--- src/rtl/gf_reduce_seq_if.sv ---
// Handshake/data bundle for gf_reduce_seq.
// master: job producer / result consumer (drives in_*, out_ready).
// slave : the reduction stage (drives in_ready, out_valid, out, err_grade, busy).
//   in_valid/in_ready  job handshake
//   prod_in            2*DATA_WIDTH-bit carry-less product
//   polyn_red_in       reduction polynomial, bit i = coefficient of x^i
//   polyn_grade        field degree m
//   out_valid/out_ready result handshake
//   out, err_grade     reduced element and illegal-grade flag
//   busy               reduction in progress
interface gf_reduce_seq_if #(
  parameter int unsigned DATA_WIDTH = 32
);
  logic                          in_valid;
  logic                          in_ready;
  logic [2*DATA_WIDTH-1:0]       prod_in;
  logic [DATA_WIDTH:0]           polyn_red_in;
  logic [$clog2(DATA_WIDTH):0]   polyn_grade;
  logic                          out_valid;
  logic                          out_ready;
  logic [DATA_WIDTH-1:0]         out;
  logic                          err_grade;
  logic                          busy;

  modport master (
    output in_valid, prod_in, polyn_red_in, polyn_grade, out_ready,
    input  in_ready, out_valid, out, err_grade, busy
  );

  modport slave (
    input  in_valid, prod_in, polyn_red_in, polyn_grade, out_ready,
    output in_ready, out_valid, out, err_grade, busy
  );
endinterface

--- src/rtl/gf_reduce_seq.sv ---
// Bit-serial GF(2^m) reduction stage.
// Takes a 2*DATA_WIDTH-bit carry-less product and a reduction polynomial
// of degree m, reduces the product modulo the polynomial one candidate bit
// per clock (from the top bit down to bit m), and returns the m-bit element
// over a valid/ready handshake. Illegal degrees (m < 2 or m > DATA_WIDTH)
// complete immediately with out=0 and err_grade=1.
// Ports:
//   clk    rising-edge clock
//   rst_n  synchronous active-low reset
//   bus    gf_reduce_seq_if slave modport (job in, result out, busy)
module gf_reduce_seq #(
  parameter int unsigned DATA_WIDTH = 32
) (
  input  logic            clk,
  input  logic            rst_n,
  gf_reduce_seq_if.slave  bus
);

  localparam int unsigned DW = DATA_WIDTH;
  localparam int unsigned PW = 2 * DATA_WIDTH;
  localparam int unsigned GW = $clog2(DATA_WIDTH) + 1;
  localparam int unsigned KW = $clog2(PW);

  typedef enum logic [1:0] {
    IDLE,
    RUN,
    DONE
  } state_t;

  state_t          state_q, state_d;
  logic [PW-1:0]   r_q, r_d;
  logic [DW:0]     p_q, p_d;
  logic [GW-1:0]   m_q, m_d;
  logic [KW-1:0]   k_q, k_d;
  logic [DW-1:0]   out_q, out_d;
  logic            err_q, err_d;

  logic [DW-1:0]   low_mask;
  int unsigned     sh;
  logic            grade_legal;

  // Bits [m-1:0] of the result are meaningful; the rest are forced to zero.
  always_comb begin
    low_mask = '0;
    for (int unsigned i = 0; i < DW; i++) begin
      low_mask[i] = (i < 32'(m_q));
    end
  end

  assign grade_legal = (32'(bus.polyn_grade) >= 32'd2) &&
                       (32'(bus.polyn_grade) <= DW);

  always_comb begin
    state_d = state_q;
    r_d     = r_q;
    p_d     = p_q;
    m_d     = m_q;
    k_d     = k_q;
    out_d   = out_q;
    err_d   = err_q;
    sh      = 32'(k_q) - 32'(m_q);

    unique case (state_q)
      IDLE: begin
        if (bus.in_valid) begin
          r_d = bus.prod_in;
          m_d = bus.polyn_grade;
          // Keep coefficients below x^m, force the leading term, drop the rest.
          for (int unsigned i = 0; i <= DW; i++) begin
            if (i < 32'(bus.polyn_grade)) begin
              p_d[i] = bus.polyn_red_in[i];
            end else begin
              p_d[i] = (i == 32'(bus.polyn_grade));
            end
          end
          if (grade_legal) begin
            k_d     = KW'(PW - 1);
            state_d = RUN;
          end else begin
            out_d   = '0;
            err_d   = 1'b1;
            state_d = DONE;
          end
        end
      end

      RUN: begin
        if (r_q[k_q]) begin
          r_d = r_q ^ (PW'(p_q) << sh);
        end
        k_d = k_q - KW'(1);
        // The step at k == m is the last one; capture the already-updated
        // remainder so the result is registered on the same edge.
        if (32'(k_q) == 32'(m_q)) begin
          out_d   = r_d[DW-1:0] & low_mask;
          err_d   = 1'b0;
          state_d = DONE;
        end
      end

      DONE: begin
        if (bus.out_ready) begin
          state_d = IDLE;
        end
      end

      default: state_d = IDLE;
    endcase
  end

  always_ff @(posedge clk) begin
    if (!rst_n) begin
      state_q <= IDLE;
      r_q     <= '0;
      p_q     <= '0;
      m_q     <= '0;
      k_q     <= '0;
      out_q   <= '0;
      err_q   <= 1'b0;
    end else begin
      state_q <= state_d;
      r_q     <= r_d;
      p_q     <= p_d;
      m_q     <= m_d;
      k_q     <= k_d;
      out_q   <= out_d;
      err_q   <= err_d;
    end
  end

  assign bus.in_ready  = (state_q == IDLE);
  assign bus.out_valid = (state_q == DONE);
  assign bus.busy      = (state_q == RUN);
  assign bus.out       = out_q;
  assign bus.err_grade = err_q;

endmodule

--- src/flat_wrapper.sv ---
// flat-port wrapper written by rule: the top's interface ports become plain ports
module gf_reduce_seq_flat 
#(
  parameter int unsigned DATA_WIDTH = 32
)
  (clk, rst_n, bus_in_valid, bus_prod_in, bus_polyn_red_in, bus_polyn_grade, bus_out_ready, bus_in_ready, bus_out_valid, bus_out, bus_err_grade, bus_busy);
  gf_reduce_seq_if #(.DATA_WIDTH(DATA_WIDTH)) bus_i ();
  input  logic clk;
  input  logic rst_n;
  input wire logic [$bits(bus_i.in_valid)-1:0] bus_in_valid;
  input wire logic [$bits(bus_i.prod_in)-1:0] bus_prod_in;
  input wire logic [$bits(bus_i.polyn_red_in)-1:0] bus_polyn_red_in;
  input wire logic [$bits(bus_i.polyn_grade)-1:0] bus_polyn_grade;
  input wire logic [$bits(bus_i.out_ready)-1:0] bus_out_ready;
  output wire logic [$bits(bus_i.in_ready)-1:0] bus_in_ready;
  output wire logic [$bits(bus_i.out_valid)-1:0] bus_out_valid;
  output wire logic [$bits(bus_i.out)-1:0] bus_out;
  output wire logic [$bits(bus_i.err_grade)-1:0] bus_err_grade;
  output wire logic [$bits(bus_i.busy)-1:0] bus_busy;
  assign bus_i.in_valid = bus_in_valid;
  assign bus_i.prod_in = bus_prod_in;
  assign bus_i.polyn_red_in = bus_polyn_red_in;
  assign bus_i.polyn_grade = bus_polyn_grade;
  assign bus_i.out_ready = bus_out_ready;
  assign bus_in_ready = bus_i.in_ready;
  assign bus_out_valid = bus_i.out_valid;
  assign bus_out = bus_i.out;
  assign bus_err_grade = bus_i.err_grade;
  assign bus_busy = bus_i.busy;
  gf_reduce_seq #(.DATA_WIDTH(DATA_WIDTH)) u_core (.clk(clk), .rst_n(rst_n), .bus(bus_i));
endmodule
--- config.mk ---
export PLATFORM = ihp-sg13g2
export DESIGN_NAME = gf_reduce_seq_flat
export DESIGN_NICKNAME = d
export VERILOG_FILES = /design/src/rtl/gf_reduce_seq_if.sv /design/src/rtl/gf_reduce_seq.sv /design/src/flat_wrapper.sv
export SDC_FILE = /design/constraint.sdc
export NUM_CORES = 1
export LEC_CHECK = 0
export ABC_AREA = 1
export ABC_CLOCK_PERIOD_IN_PS = 1700
export BUFFER_PORTS_ARGS = -buffer_cell sg13g2_buf_2
export CORE_UTILIZATION = 55
export DETAILED_ROUTE_END_ITERATION = 10
export GPL_TIMING_DRIVEN = 0
export PLACE_DENSITY_LB_ADDON = 0.12
export RECOVER_POWER = 25
export SLEW_MARGIN = 20
export SYNTH_ARGS = -nofsm -noshare
export SYNTH_HDL_FRONTEND = slang
export SYNTH_SLANG_ARGS = --single-unit
export TNS_END_PERCENT = 20
--- constraint.sdc ---
create_clock -name clk -period 1.7 [get_ports clk]
set_input_delay 0.34 -clock clk [delete_from_list [all_inputs] [get_ports clk]]
set_output_delay 0.34 -clock clk [all_outputs]
set_load 0.005 [all_outputs]
* Word-level counts from Yosys, hierarchy flattened *
Cells that the tools add are included.

operators by class
  reduce and logical (&&, ||, !) cells = 10
  add/sub/neg operators = 2
  divide/modulo/power cells = 0
  $lt $le $gt $ge = 68
  bitwise logic cells = 2
  shifts and indexed selects = 1
  multiply operators = 0
  equality and inequality tests = 41
  mux-type cells = 55

operator list
  operator              count
  $lt A5 B6 Y1 const A  32
  $mux W64              3
  $pmux W64 S2          1
  $eq A5 B6 Y1 const A  16
  $lt A4 B6 Y1 const A  16
  $mux W32              3
  $pmux W32 S2          1
  $shl A33 B32 Y64      1
  $xor A64 B64 Y64      1
  $eq A4 B6 Y1 const A  8
  $lt A3 B6 Y1 const A  8
  $mux W1               37
  $and A32 B32 Y32      1
  $eq A3 B6 Y1 const A  4
  $lt A1 B6 Y1 const A  4
  $lt A2 B6 Y1 const A  4
  $eq A2 B6 Y1 const A  2
  $mux W6               2
  $pmux W6 S2           1
  $reduce_and A3 Y1     3
  $mux W2               4
  $lt A6 B7 Y1 const B  1
  $sub A6 B6 Y7         1
  $bmux W1 S6           1
  other kinds (19)      24

storage, ports and cells
  memory bits (read-only) = 0
  memory bits (writable) = 0
  bits in latches = 0
  flip-flop bits (word level) = 144
  memories kept = 0
  logic and storage cells = 187

* Longest topological paths before layout *
Gate-level depths: netlist of run 1.

  depth after elaboration = 8
  mapped depth = 24

* Least setup slack after synthesis of run 1 *
Ideal clock, no wire load.

  kind = input to register
  from = input port bus_polyn_grade[4]
  to = register u_core.out_q[25] (netlist: u_core.bus.out[25])
  stages = 19
  setup slack = -0.080 ns
  buffers on the path = 3
  library setup time = 0.124 ns
  arrival = 1.656 ns
  required time = 1.576 ns
  cell sequence = buf_4 -> nor2_1 -> buf_4 -> inv_8 -> nor2_2 -> inv_1 -> nor2_1 -> a21oi_1 -> a21o_1 -> nor2_2 -> buf_4 -> inv_4 -> nor2_2 -> inv_2 -> nor2_1 -> a21oi_1 -> nor3_1 -> nor2b_1 -> nor2_1

on the way
  longest elaborated chain between the ends = 4
  elaborated cells on any way between the ends = 5
  classes of those cells = order compare: 2; eq/ne: 1; reduce/logical: 2

ends and longest elaborated chain
  what                                                 RTL line                                  text
  start: declaration                                   flat_wrapper.sv:13                        input wire logic [$bits(bus_i.polyn_grade)-1:0] bus_polyn_grade;
  $ge A6 B2 Y1 / $le A6 B6 Y1 (equally long branches)  gf_reduce_seq.sv:50, gf_reduce_seq.sv:51
  $logic_and A1 B1 Y1 *                                gf_reduce_seq.sv:50                       assign grade_legal = (32'(bus.polyn_grade) >= 32'd2) &&
  $ne A2 B2 Y1 (no line) *                             n/a
  $reduce_and A4 Y1 (no line) *                        n/a
  end signal: assignment                               gf_reduce_seq.sv:126                      out_q <= out_d;
  end: declaration                                     gf_reduce_seq.sv:35                       logic [DW-1:0] out_q, out_d;

Mark *: on every way between the ends. The rest lies on a longest branch, timed or not.
A chain may end at the register's enable or synchronous reset.

* Final worst setup path of run 1 *
  from = register u_core.k_q[3]
  to = register u_core.out_q[20] (netlist: u_core.bus.out[20])

on the way
  longest elaborated chain between the ends = 8
  elaborated cells on any way between the ends = 13
  classes of those cells = add/sub: 1; eq/ne: 2; shift: 1; mux: 6; bitwise: 2; reduce/logical: 1

ends and longest elaborated chain
  what                      RTL line              text
  start: declaration        gf_reduce_seq.sv:34   logic [KW-1:0] k_q, k_d;
  start signal: assignment  gf_reduce_seq.sv:125  k_q <= k_d;
  $sub A6 B6 Y7             gf_reduce_seq.sv:61   sh = 32'(k_q) - 32'(m_q);
  $shl A33 B32 Y64          gf_reduce_seq.sv:89   r_d = r_q ^ (PW'(p_q) << sh);
  $xor A64 B64 Y64          gf_reduce_seq.sv:89
  $mux W64                  gf_reduce_seq.sv:88   if (r_q[k_q]) begin
  $mux W64                  gf_reduce_seq.sv:63   unique case (state_q)
  $and A32 B32 Y32          gf_reduce_seq.sv:95   out_d = r_d[DW-1:0] & low_mask;
  $mux W32                  gf_reduce_seq.sv:94   if (32'(k_q) == 32'(m_q)) begin
  $pmux W32 S2              gf_reduce_seq.sv:63

Parallel ways exist; a longest one is shown, timed or not. The select of a mux whose other input is x is not followed.

==> metrics.txt, run 1 <==
grt total ovfl 0; final setup fails 99; final hold slack 147 ps; peak supply drop 0.0554 V; MaxCap Viol Count 0; height of the chip 236 um; first-pass GRT wire length 105000 um; RSZ-0062 raised after global routing yes; CTS clk-pin slew, worst paths 30 ps; Area after DPL 0.0254 mm^2; synthesized-area fraction occupied by and/or/nand/nor cells 36.7%; XOR/XNOR Fraction of Synth Area 0.586%; CTS Hold Bufs 0; post-synthesis cell count 1828; FF-to-FF setup slack -720 ps; vias per cell 6.50; max-fanout violation count 1; Critical R2R Launch u_core.k_q[3]$_SDFFE_PN0P_; register bit total from synthesis 144; largest family of logic cells by synthesized area simple AND/OR/NAND/NOR gates; critical path arrival 2680 ps; register area share after synthesis 31.7%; GRT Util Overall 16.5%; Final period util 143%; DP HPWL 56500 um; Tightest Pin Transition 349 ps; Worst Setup SP u_core.k_q[3]$_SDFFE_PN0P_; slowest stage delay, CP 190 ps; Fin. Hold Viols 0; I/O Pins 143; yosys warns 1; vias in the first global route 14915; fmax 413 MHz; Final nets 2501; Slew Limit Fails 0; # DRC 0; Post-DRT Antenna Nets 0; Buffers on Ports 136; Finished Cell Area 0.0296 mm^2; number of core rows 52; Tmin final 2420 ps; most frequent cell after synthesis nand3_1; dominant cells by area after synthesis dfrbpq_1, nand3_1, a21oi_1; Inserted Clock Buffers 49; main flop type after synthesis dfrbpq_1; initial DRC count 1670; worst relative slew slack 86.1%; status complete, but fails checks; Mapped Avg Cell Area 12.2 um^2; clk sink count 144; Setup crit start kind register; most used cell, CP nand2_2; CTS tree done; Die ar. 0.0558 mm^2; Initial Utilization 56.5%; worst skew pair latency 380 ps; synth unique cells 36; crit path capture type register; CTS max path bufs 3; Pwr Density 639 mW/mm^2; fraction of layout cells with a size suffix above 1 24.0%; top cells by count, synth nand3_1, a21oi_1, nand2_1, o21ai_1, dfrbpq_1; drt wl/cell 30.3 um; most area-hungry cell type in the Yosys netlist dfrbpq_1; Tapcells 0; n_diodes 0; post-route setup slack -724 ps; router iterations before antenna repair 5; CTS Root Cell buf_8; initial antenna violation count 0; area share of the largest cell type after synthesis 31.7%; critical path peak fanout 8; Worst EP required 1950 ps; violated checks fanout limit, setup timing; DIE WIDTH 236 um; largest net degree at the start of global routing 17; min-delay src bus_polyn_red_in[0]; Routability Congestion 0.593; Detailed Route WL 73100 um; Static Leak 836 nW; Vias 15661; worst min path class in -> reg; Setup CP Type reg -> reg; Netlist Area Pre-Place 0.0223 mm^2; Compound-Gate Fraction of Synth Area 19.3%; skew final 18.2 ps; Area Overhead vs Synth 32.6%; core region area 0.0394 mm^2; H-tree depth 5; Worst path slowest cell dfrbpq_1; mux share of post-synthesis cell area 0%
## worst max-delay path: cells and delay by family (launching register included)
family                 cells  cell delay, ps
buffers and inverters      9             700
AND/OR/NAND/NOR           19            1420
flip-flops                 1             190
## layout make-up
class / count / area, um^2
Clock inverter: 16 / 87.1
Timing Repair Buffer: 374 / 3980
Multi-Input combinational cell: 1409 / 13100
Sequential cell: 144 / 7060
Fill cell: 1841 / 9880
Tie cell: 144 / 1050
Inverter: 129 / 882
Clock buffer: 49 / 1500
Buffer: 143 / 1940
## where the power goes
| part | internal, W | switching [W] |
|---|---|---|
| Sequential | 0.00504 | 0.000239 |
| Clock | 0.00282 | 0.00141 |
| Combinational | 0.00379 | 0.00558 |
## registers in the layout, summed over array words and instances (netlist names)
name,count
u_core.r_q,64
u_core.p_q,33
u_core.bus.out,32
u_core.k_q,6
u_core.m_q,6
u_core.state_q,2
u_core.bus.err_grade,1
## layout by cell type, fill, tap and decap left out, types with 3 or more instances in the layout
| cell | synthesis | layout |
|---|---|---|
| xnor2_1 | 8 | 8 |
| a22oi_1 | 12 | 12 |
| nor4_2 | 0 | 3 |
| tiehi | 1 | 144 |
| inv_8 | 5 | 6 |
| a21o_1 | 10 | 10 |
| a21oi_2 | 5 | 33 |
| nand4_1 | 12 | 12 |
| inv_2 | 10 | 16 |
| nand2b_1 | 23 | 19 |
| nor2b_1 | 17 | 15 |
| nor2_1 | 99 | 81 |
| a21oi_1 | 276 | 248 |
| buf_2 | 41 | 188 |
| a221oi_1 | 3 | 3 |
| and2_1 | 8 | 8 |
| nor2b_2 | 6 | 8 |
| inv_4 | 5 | 3 |
| inv_1 | 109 | 118 |
| nand2b_2 | 1 | 5 |
| nor2_2 | 31 | 49 |
| nand3b_1 | 6 | 6 |
| buf_1 | 62 | 225 |
| nand2_1 | 252 | 217 |
| buf_16 | 8 | 41 |
| nor3_2 | 10 | 15 |
| dfrbpq_2 | 0 | 4 |
| buf_8 | 13 | 66 |
| buf_4 | 21 | 46 |
| or2_1 | 6 | 6 |
| nor3_1 | 17 | 12 |
| o21ai_1 | 157 | 157 |
| dfrbpq_1 | 144 | 140 |
| nand2_2 | 59 | 94 |
| nand3_1 | 383 | 383 |
## cell families after synthesis
| group | Yosys count |
|---|---|
| flops | 144 |
| other cells | 1 |
| compound gates | 463 |
| simple gates | 937 |
| xor+xnor | 9 |
| buf+inv | 274 |
## repair_timing
action | CTS | global route
setup endpoints to repair | 101 | 116
setup buffers | 74 | 49
resized for setup | 146 | 123
pin swaps | 123 | 93
## worst paths after layout
kind,end,cells past startpoint
max,u_core.bus.out[20]$_SDFFE_PN0P_,28
min,u_core.p_q[0]$_SDFFE_PN0P_,3
max reg2reg,u_core.bus.out[20]$_SDFFE_PN0P_,28
min reg2reg,u_core.bus.out[15]$_SDFFE_PN0P_,2
## per-stage QoR
| stage | util (%) | instances | setup TNS [ps] | worst slack, ps | total power (W) |
|---|---|---|---|---|---|
| global route | 75.0 | 2408 | -64900 | -835 | 0.0196 |
| CTS | 72.1 | 2360 | -43770 | -561 | 0.0176 |
| finish | 75.0 | 2408 | -55360 | -724 | 0.0189 |
| floorplan | - | 1971 | -1360 | -61.7 | 0.0102 |
| global placement | 62.4 | 2107 | -36850 | -509 | 0.0120 |
| detailed placement | 64.5 | 2222 | -119150 | -1440 | 0.0125 |
## metal layers
layer / global-route usage [%] / up-vias / wire, um
Metal4: 3.05 / 68 / 9150
Metal1: - / 7346 / -
Metal2: 36.0 / 7145 / 30200
Metal5: 0 / - / 521
Metal3: 28.1 / 1102 / 33200
(Power assumes the default switching activity.)
==> run 2, diff against run 1 <==
--- a/config.mk
+++ b/config.mk
@@ -5,10 +5,10 @@
 export SDC_FILE = /design/constraint.sdc
 export NUM_CORES = 1
 export LEC_CHECK = 0
-export ABC_AREA = 1
+export ABC_AREA = 0
 export ABC_CLOCK_PERIOD_IN_PS = 1700
 export BUFFER_PORTS_ARGS = -buffer_cell sg13g2_buf_2
-export CORE_UTILIZATION = 55
+export CORE_UTILIZATION = 35
 export DETAILED_ROUTE_END_ITERATION = 10
 export GPL_TIMING_DRIVEN = 0
 export PLACE_DENSITY_LB_ADDON = 0.12
==> metrics.txt, run 2 <==
status complete, but fails checks; violated checks fanout limit, setup timing; Final period util 136% (-6.4 points); top cells by count, synth nand2_1, buf_1, dfrbpq_1, a21oi_1, o21ai_1; top cell family by delay on the critical path compound AO/OA/AOI/OAI gates; Area Overhead vs Synth 39.8%; slowest stage delay, CP 250 ps (+60 ps); Power, Total 0.0203 W (+7.8%); n_diodes 0 (unchanged); number of core rows 69 (+33%); global routing's busiest layer Metal2; critical path arrival 2580 ps (-100 ps); Metal2 WL 41600 um (+38%); synth unique cells 36 (unchanged); RSZ-0062 raised after global routing yes; Mapped Avg Cell Area 13.9 um^2 (+14%); Worst path slowest cell a221oi_1; WP buf/inv 7 (-2); Inserted Clock Buffers 49 (unchanged); Tightest Pin Transition 393 ps (+44.5 ps); Cell Chain, Critical Path buf_8, buf_16, nand2b_2, and2_1, a221oi_1, o21ai_1, buf_1, buf_2, buf_8, buf_2, a221oi_1, a22oi_1, nor2_2, buf_8, mux2_1, a21oi_1; vias in the first global route 15945 (+6.9%); area share of the largest cell type after synthesis 28.7% (-2.9 points); Setup crit start kind register; H-tree depth 5 (unchanged); vias per cell 6.77 (+4.1%); worst relative slew slack 84.3% (-1.8 points); pre-CTS WS -1920 ps (-473 ps); initial antenna violation count 0 (unchanged); most frequent cells in the layout buf_1, buf_2, nand2_1, tiehi, dfrbpq_1; dominant cells by area after synthesis dfrbpq_1, mux2_1, mux4_1; skew final 9.82 ps (-8.37 ps); CTS Hold Bufs 0 (unchanged); global-route Metal3 utilization 21.5% (-6.6 points); most frequent cell after synthesis nand2_1; peak supply drop 0.0112 V (-80%); Setup CP Type reg -> reg; grt total ovfl 0 (unchanged); Worst EP required 1960 ps (about the same); post-synthesis cell count 1774 (-3.0%); Static Leak 2400 nW (+190%); Buffers on Ports 135 (-0.74%); Metal4 Use GR 2.21% (-0.84 points); max-fanout violation count 1 (unchanged); drt wl/cell 38.1 um (+25%); Routability Congestion 0.593 (about the same); dpl cells 2182 (-1.8%); height of the chip 300 um (+27%); max reg flops 64 (unchanged); Vias 16608 (+6.0%); most area-hungry cell type in the Yosys netlist dfrbpq_1; WL Metal4 9600 um (+4.9%); DP HPWL 74200 um (+31%); fraction of layout cells with a size suffix above 1 24.0% (about the same); register bit total from synthesis 144 (unchanged); post-route setup slack -616 ps (+108 ps); # DRC 0 (unchanged); I/O Pins 143 (unchanged); CTS tree done; most common cell after layout, fill and taps aside buf_1; router iterations before antenna repair 5 (unchanged); Fin. Hold Viols 0 (unchanged); Detailed Route WL 93300 um (+28%); grt Metal2 use 30.1% (-5.9 points); crit path capture type register; GRT Util Overall 13.2% (-3.3 points); core region area 0.0690 mm^2 (+75%); Initial Utilization 35.6% (-21 points); worst min path class in -> reg; fmax 432 MHz (+4.7%); Final nets 2545 (+1.8%); main flop type after synthesis dfrbpq_1; CTS clk-pin slew, worst paths 30 ps (about the same); largest net degree at the start of global routing 17 (unchanged); FILL cells 4148 (+130%); most used cell, CP buf_8; critical path peak fanout 5 (-3); Slew Limit Fails 0 (unchanged); first-pass GRT wire length 130000 um (+24%); final hold slack 152 ps (+4.60 ps); worst skew pair latency 390 ps (about the same); Metal3 wire length 41900 um (+26%); final setup fails 96 (-3.0%); non-filler cells, final 2452 (+1.8%); Netlist Area Pre-Place 0.0246 mm^2 (+10%); Post-DRT Antenna Nets 0 (unchanged); initial DRC count 1427 (-15%); Biggest register u_core.r_q; Tmin final 2320 ps (-108 ps); clk sink count 144 (unchanged); yosys warns 1 (unchanged); CTS max path bufs 3 (unchanged); CTS Root Cell buf_8; register area share after synthesis 28.7% (-2.9 points); DIE WIDTH 300 um (+27%); Tapcells 0 (unchanged); Pwr Density 592 mW/mm^2 (-7.3%); MaxCap Viol Count 0 (unchanged); Die ar. 0.0900 mm^2 (+61%)
[run 2: cell count changes after synthesis, sizes merged, moves of 49 or more]
| cell | before | now |
|---|---|---|
| inv | 129 | 60 |
| buf | 145 | 252 |
| mux2 | 0 | 105 |
| nand2 | 311 | 186 |
| nor3 | 27 | 76 |
| a21oi | 281 | 141 |
| a221oi | 3 | 60 |
| nand3 | 383 | 64 |
[run 2: layout make-up]
class	instances	area (um^2)	area share, %
clock inverters	16	87.1	0.254
clock buffers	49	1500	4.38
plain buffers	229	2900	8.45
inverters	60	334	0.972
repair buffers	493	6090	17.7
flip-flops and latches	144	7060	20.6
tie cells	144	1050	3.04
multi-input cells	1317	15300	44.6
[run 2: cell families after synthesis]
family	Yosys count	synth area share (%)
AND/OR/NAND/NOR	684	24.6
other	1	0.0295
AO/OA/AOI/OAI	445	18.9
multiplexers	148	14.4
XOR/XNOR	40	2.36
buffers and inverters	312	10.9
flip-flops	144	28.7
[run 2: where the power goes]
part | switching (W) | internal, W
clock network | 0.00140 | 0.00282
logic | 0.00532 | 0.00561
registers | 0.000154 | 0.00504
[run 2: routing by layer]
metal	part of all wire, %	vias to the layer above
Metal2	45	7853
Metal3	45	1070
Metal4	10	37
Metal5	0.24	-
Metal1	-	7648
[run 2: worst min-delay path, cell delays in order]
cell,delay [ps]
buf_2,50
nand2_1,40
nand3_1,40
[run 2: path summary, 6_finish.rpt]
path	slack, ps	cells after the start	end	startpoint
max	-620	16	u_core.r_q[19]$_SDFFE_PN0P_	u_core.k_q[2]$_SDFFE_PN0P_
max reg2reg	-620	16	u_core.r_q[19]$_SDFFE_PN0P_	u_core.k_q[2]$_SDFFE_PN0P_
min reg2reg	280	2	u_core.bus.out[29]$_SDFFE_PN0P_	u_core.bus.out[29]$_SDFFE_PN0P_
min	150	3	u_core.r_q[27]$_SDFFE_PN0P_	bus_prod_in[27]
[run 2: per-stage QoR]
step                      TNS, ps  util [%]  area [um^2]
after floorplan             -6820         -        25800
after global placement     -65420      39.2        27100
after detailed placement  -179570      40.6        28000
after CTS                  -44780      48.1        33200
after global routing       -57620      49.8        34300
final                      -47670      49.8        34300
[run 2: repair_timing]
item | 4_1_cts | 5_1_grt
resized for setup | 396 | 116
endpoints found under the setup margin | 145 | 140
pin swaps | 129 | 95
setup buffers | 172 | 75
==> run 3, diff against run 2 <==
==> constraint.sdc (replaced) <==
create_clock -name clk -period 1.7 [get_ports clk]
set_input_delay 0.085 -clock clk [delete_from_list [all_inputs] [get_ports clk]]
set_output_delay 0.085 -clock clk [all_outputs]
set_load 0.005 [all_outputs]
==> metrics.txt, run 3 (same netlist as run 2, synthesis figures left out) <==
Routability Congestion 0.593 (unchanged); path depth of the worst reg2reg path 15 (-1); most frequent cells in the layout buf_1, buf_2, nand2_1, tiehi, dfrbpq_1; Setup crit start kind register; Slew Limit Fails 0 (unchanged); largest net degree at the start of global routing 17 (unchanged); max reg flops 64 (unchanged); DIE WIDTH 300 um (unchanged); Combinational Power Share 53.9% (+0.2 points); crit path capture type register; H-tree depth 5 (unchanged); fraction of layout cells with a size suffix above 1 23.1% (-0.96 points); Tightest Pin Transition 453 ps (+59.1 ps); Critical R2R Launch u_core.k_q[1]$_SDFFE_PN0P_; grt total ovfl 0 (unchanged); Static Leak 2340 nW (-2.5%); # DRC 0 (unchanged); first-pass GRT wire length 132000 um (+1.3%); worst skew pair latency 390 ps (about the same); Worst EP required 1960 ps (about the same); clk sink count 144 (unchanged); critical path peak fanout 8 (+3); sw frac 33.7% (-0.13 points); share of power burned in registers 25.4% (about the same); vias per cell 6.67 (-1.6%); Area Overhead vs Synth 45.4%; initial antenna violation count 0 (unchanged); drt wl/cell 37.1 um (-2.6%); Final period util 135% (-1.4 points); final setup fails 96 (unchanged); initial DRC count 1525 (+6.9%); max-fanout violation count 1 (unchanged); I/O Pins 143 (unchanged); CTS max path bufs 3 (unchanged); Worst Setup SP u_core.k_q[1]$_SDFFE_PN0P_; Initial Utilization 35.6% (unchanged); Power Internal 0.0136 W (+0.62%); MaxCap Viol Count 0 (unchanged); R2R Path End u_core.r_q[19]$_SDFFE_PN0P_; FF-to-FF setup slack -590 ps (+20 ps); worst min path class in -> reg; Post-DRT Antenna Nets 0 (unchanged); Pwr Density 572 mW/mm^2 (-3.5%); Switch Pwr 0.00688 W (about the same); CTS Root Cell buf_8; Tmin final 2290 ps (-24.5 ps); router iterations before antenna repair 5 (unchanged); skew final 10.6 ps (+0.772 ps); height of the chip 300 um (unchanged); Buffers on Ports 135 (unchanged); peak supply drop 0.0112 V (about the same); Vias 16937 (+2.0%); Detailed Route WL 94200 um (+0.88%); Tapcells 0 (unchanged); Setup CP Type reg -> reg; Fin. Hold Viols 0 (unchanged); RSZ-0062 raised after global routing yes; most common cell after layout, fill and taps aside buf_1; DP HPWL 74200 um (unchanged); critical path arrival 2550 ps (-30 ps); clock share of power 20.7% (about the same); pre-CTS WS -1920 ps (unchanged); n_diodes 0 (unchanged); core region area 0.0690 mm^2 (unchanged); Endpoint, Worst Hold u_core.r_q[44]$_SDFFE_PN0P_; GRT Util Overall 13.3% (+0.13 points); worst relative slew slack 82.0% (-2.4 points); Biggest register u_core.r_q; status complete, but fails checks; violated checks fanout limit, setup timing; Final nets 2634 (+3.5%); fmax 436 MHz (+1.1%); CTS tree done; WHS Path Cells 4 (+1); Die ar. 0.0900 mm^2 (unchanged); vias in the first global route 16255 (+1.9%); final hold slack 36.6 ps (-115 ps); CTS clk-pin slew, worst paths 30 ps (about the same); min-delay src bus_prod_in[44]; post-route setup slack -592 ps (+24.5 ps); Inserted Clock Buffers 49 (unchanged); number of core rows 69 (unchanged)
[run 3: cell types whose count changed in the layout (fill, tap and decap cells not counted), sizes merged]
cell,previous run,this run
buf,771,774
dlygate4sd3,0,86
[run 3: power by group through the flow]
stage,logic [W],registers [W],clock network (W)
floorplan,0.00509,0.00516,0
global placement,0.00713,0.00521,0
detailed placement,0.00756,0.00522,0
CTS,0.00991,0.00519,0.00424
global route,0.0115,0.00521,0.00441
finish,0.0110,0.00519,0.00422
[run 3: layout make-up]
cell class | instances | area (um^2)
clock buffer | 49 | 1500
multi-input combinational | 1317 | 15300
sequential | 144 | 7060
clock inverter | 16 | 87.1
buffer | 231 | 2940
inverter | 60 | 334
tie | 144 | 1050
timing repair buffer | 580 | 7410
fill | 4066 | 33200
[run 3: stage by stage]
| step | setup TNS [ps] | utilization, % | cells | instance area, um^2 | total power [W] |
|---|---|---|---|---|---|
| after floorplan | -6740 | - | 1917 | 25800 | 0.0102 |
| after global placement | -63830 | 39.2 | 2052 | 27100 | 0.0123 |
| after detailed placement | -178410 | 40.6 | 2182 | 28000 | 0.0128 |
| after CTS | -44780 | 50.0 | 2485 | 34500 | 0.0193 |
| after global routing | -58950 | 51.8 | 2541 | 35700 | 0.0211 |
| final | -48560 | 51.8 | 2541 | 35700 | 0.0204 |
[run 3: per-layer routing]
metal | global-route usage (%) | routed length [um]
Metal5 | 0.0230 | 516
Metal4 | 2.16 | 9760
Metal3 | 21.6 | 41800
Metal2 | 30.6 | 42000
[run 3: critical path, stage by stage, from the launching register on]
cell,delay [ps]
dfrbpq_2,200
buf_1,90
nand2b_2,70
a221oi_1,160
buf_4,150
o21ai_1,130
buf_4,140
or2_1,100
buf_1,130
nand2_1,50
buf_1,90
buf_2,180
a22oi_1,210
nor2_2,200
mux2_1,200
a21oi_1,70
[run 3: how the worst max path moves through the flow]
stage | to | slack (ps) | depth (start not counted)
finish | u_core.r_q[19]$_SDFFE_PN0P_ | -590 | 15
global route | u_core.r_q[37]$_SDFFE_PN0P_ | -700 | 16
CTS | u_core.r_q[32]$_SDFFE_PN0P_ | -590 | 15
detailed placement | u_core.r_q[33]$_SDFFE_PN0P_ | -1920 | 16
global placement | u_core.r_q[32]$_SDFFE_PN0P_ | -760 | 12
floorplan | u_core.r_q[32]$_SDFFE_PN0P_ | -200 | 12
[run 3: repair_timing]
action                                  CTS  global route
resized for setup                       389           116
cloned                                    0             0
pin swaps                               128            92
endpoints found under the hold margin    87             0
endpoints found under the setup margin  145           135
setup buffers                           172            72
hold buffers                             86             0
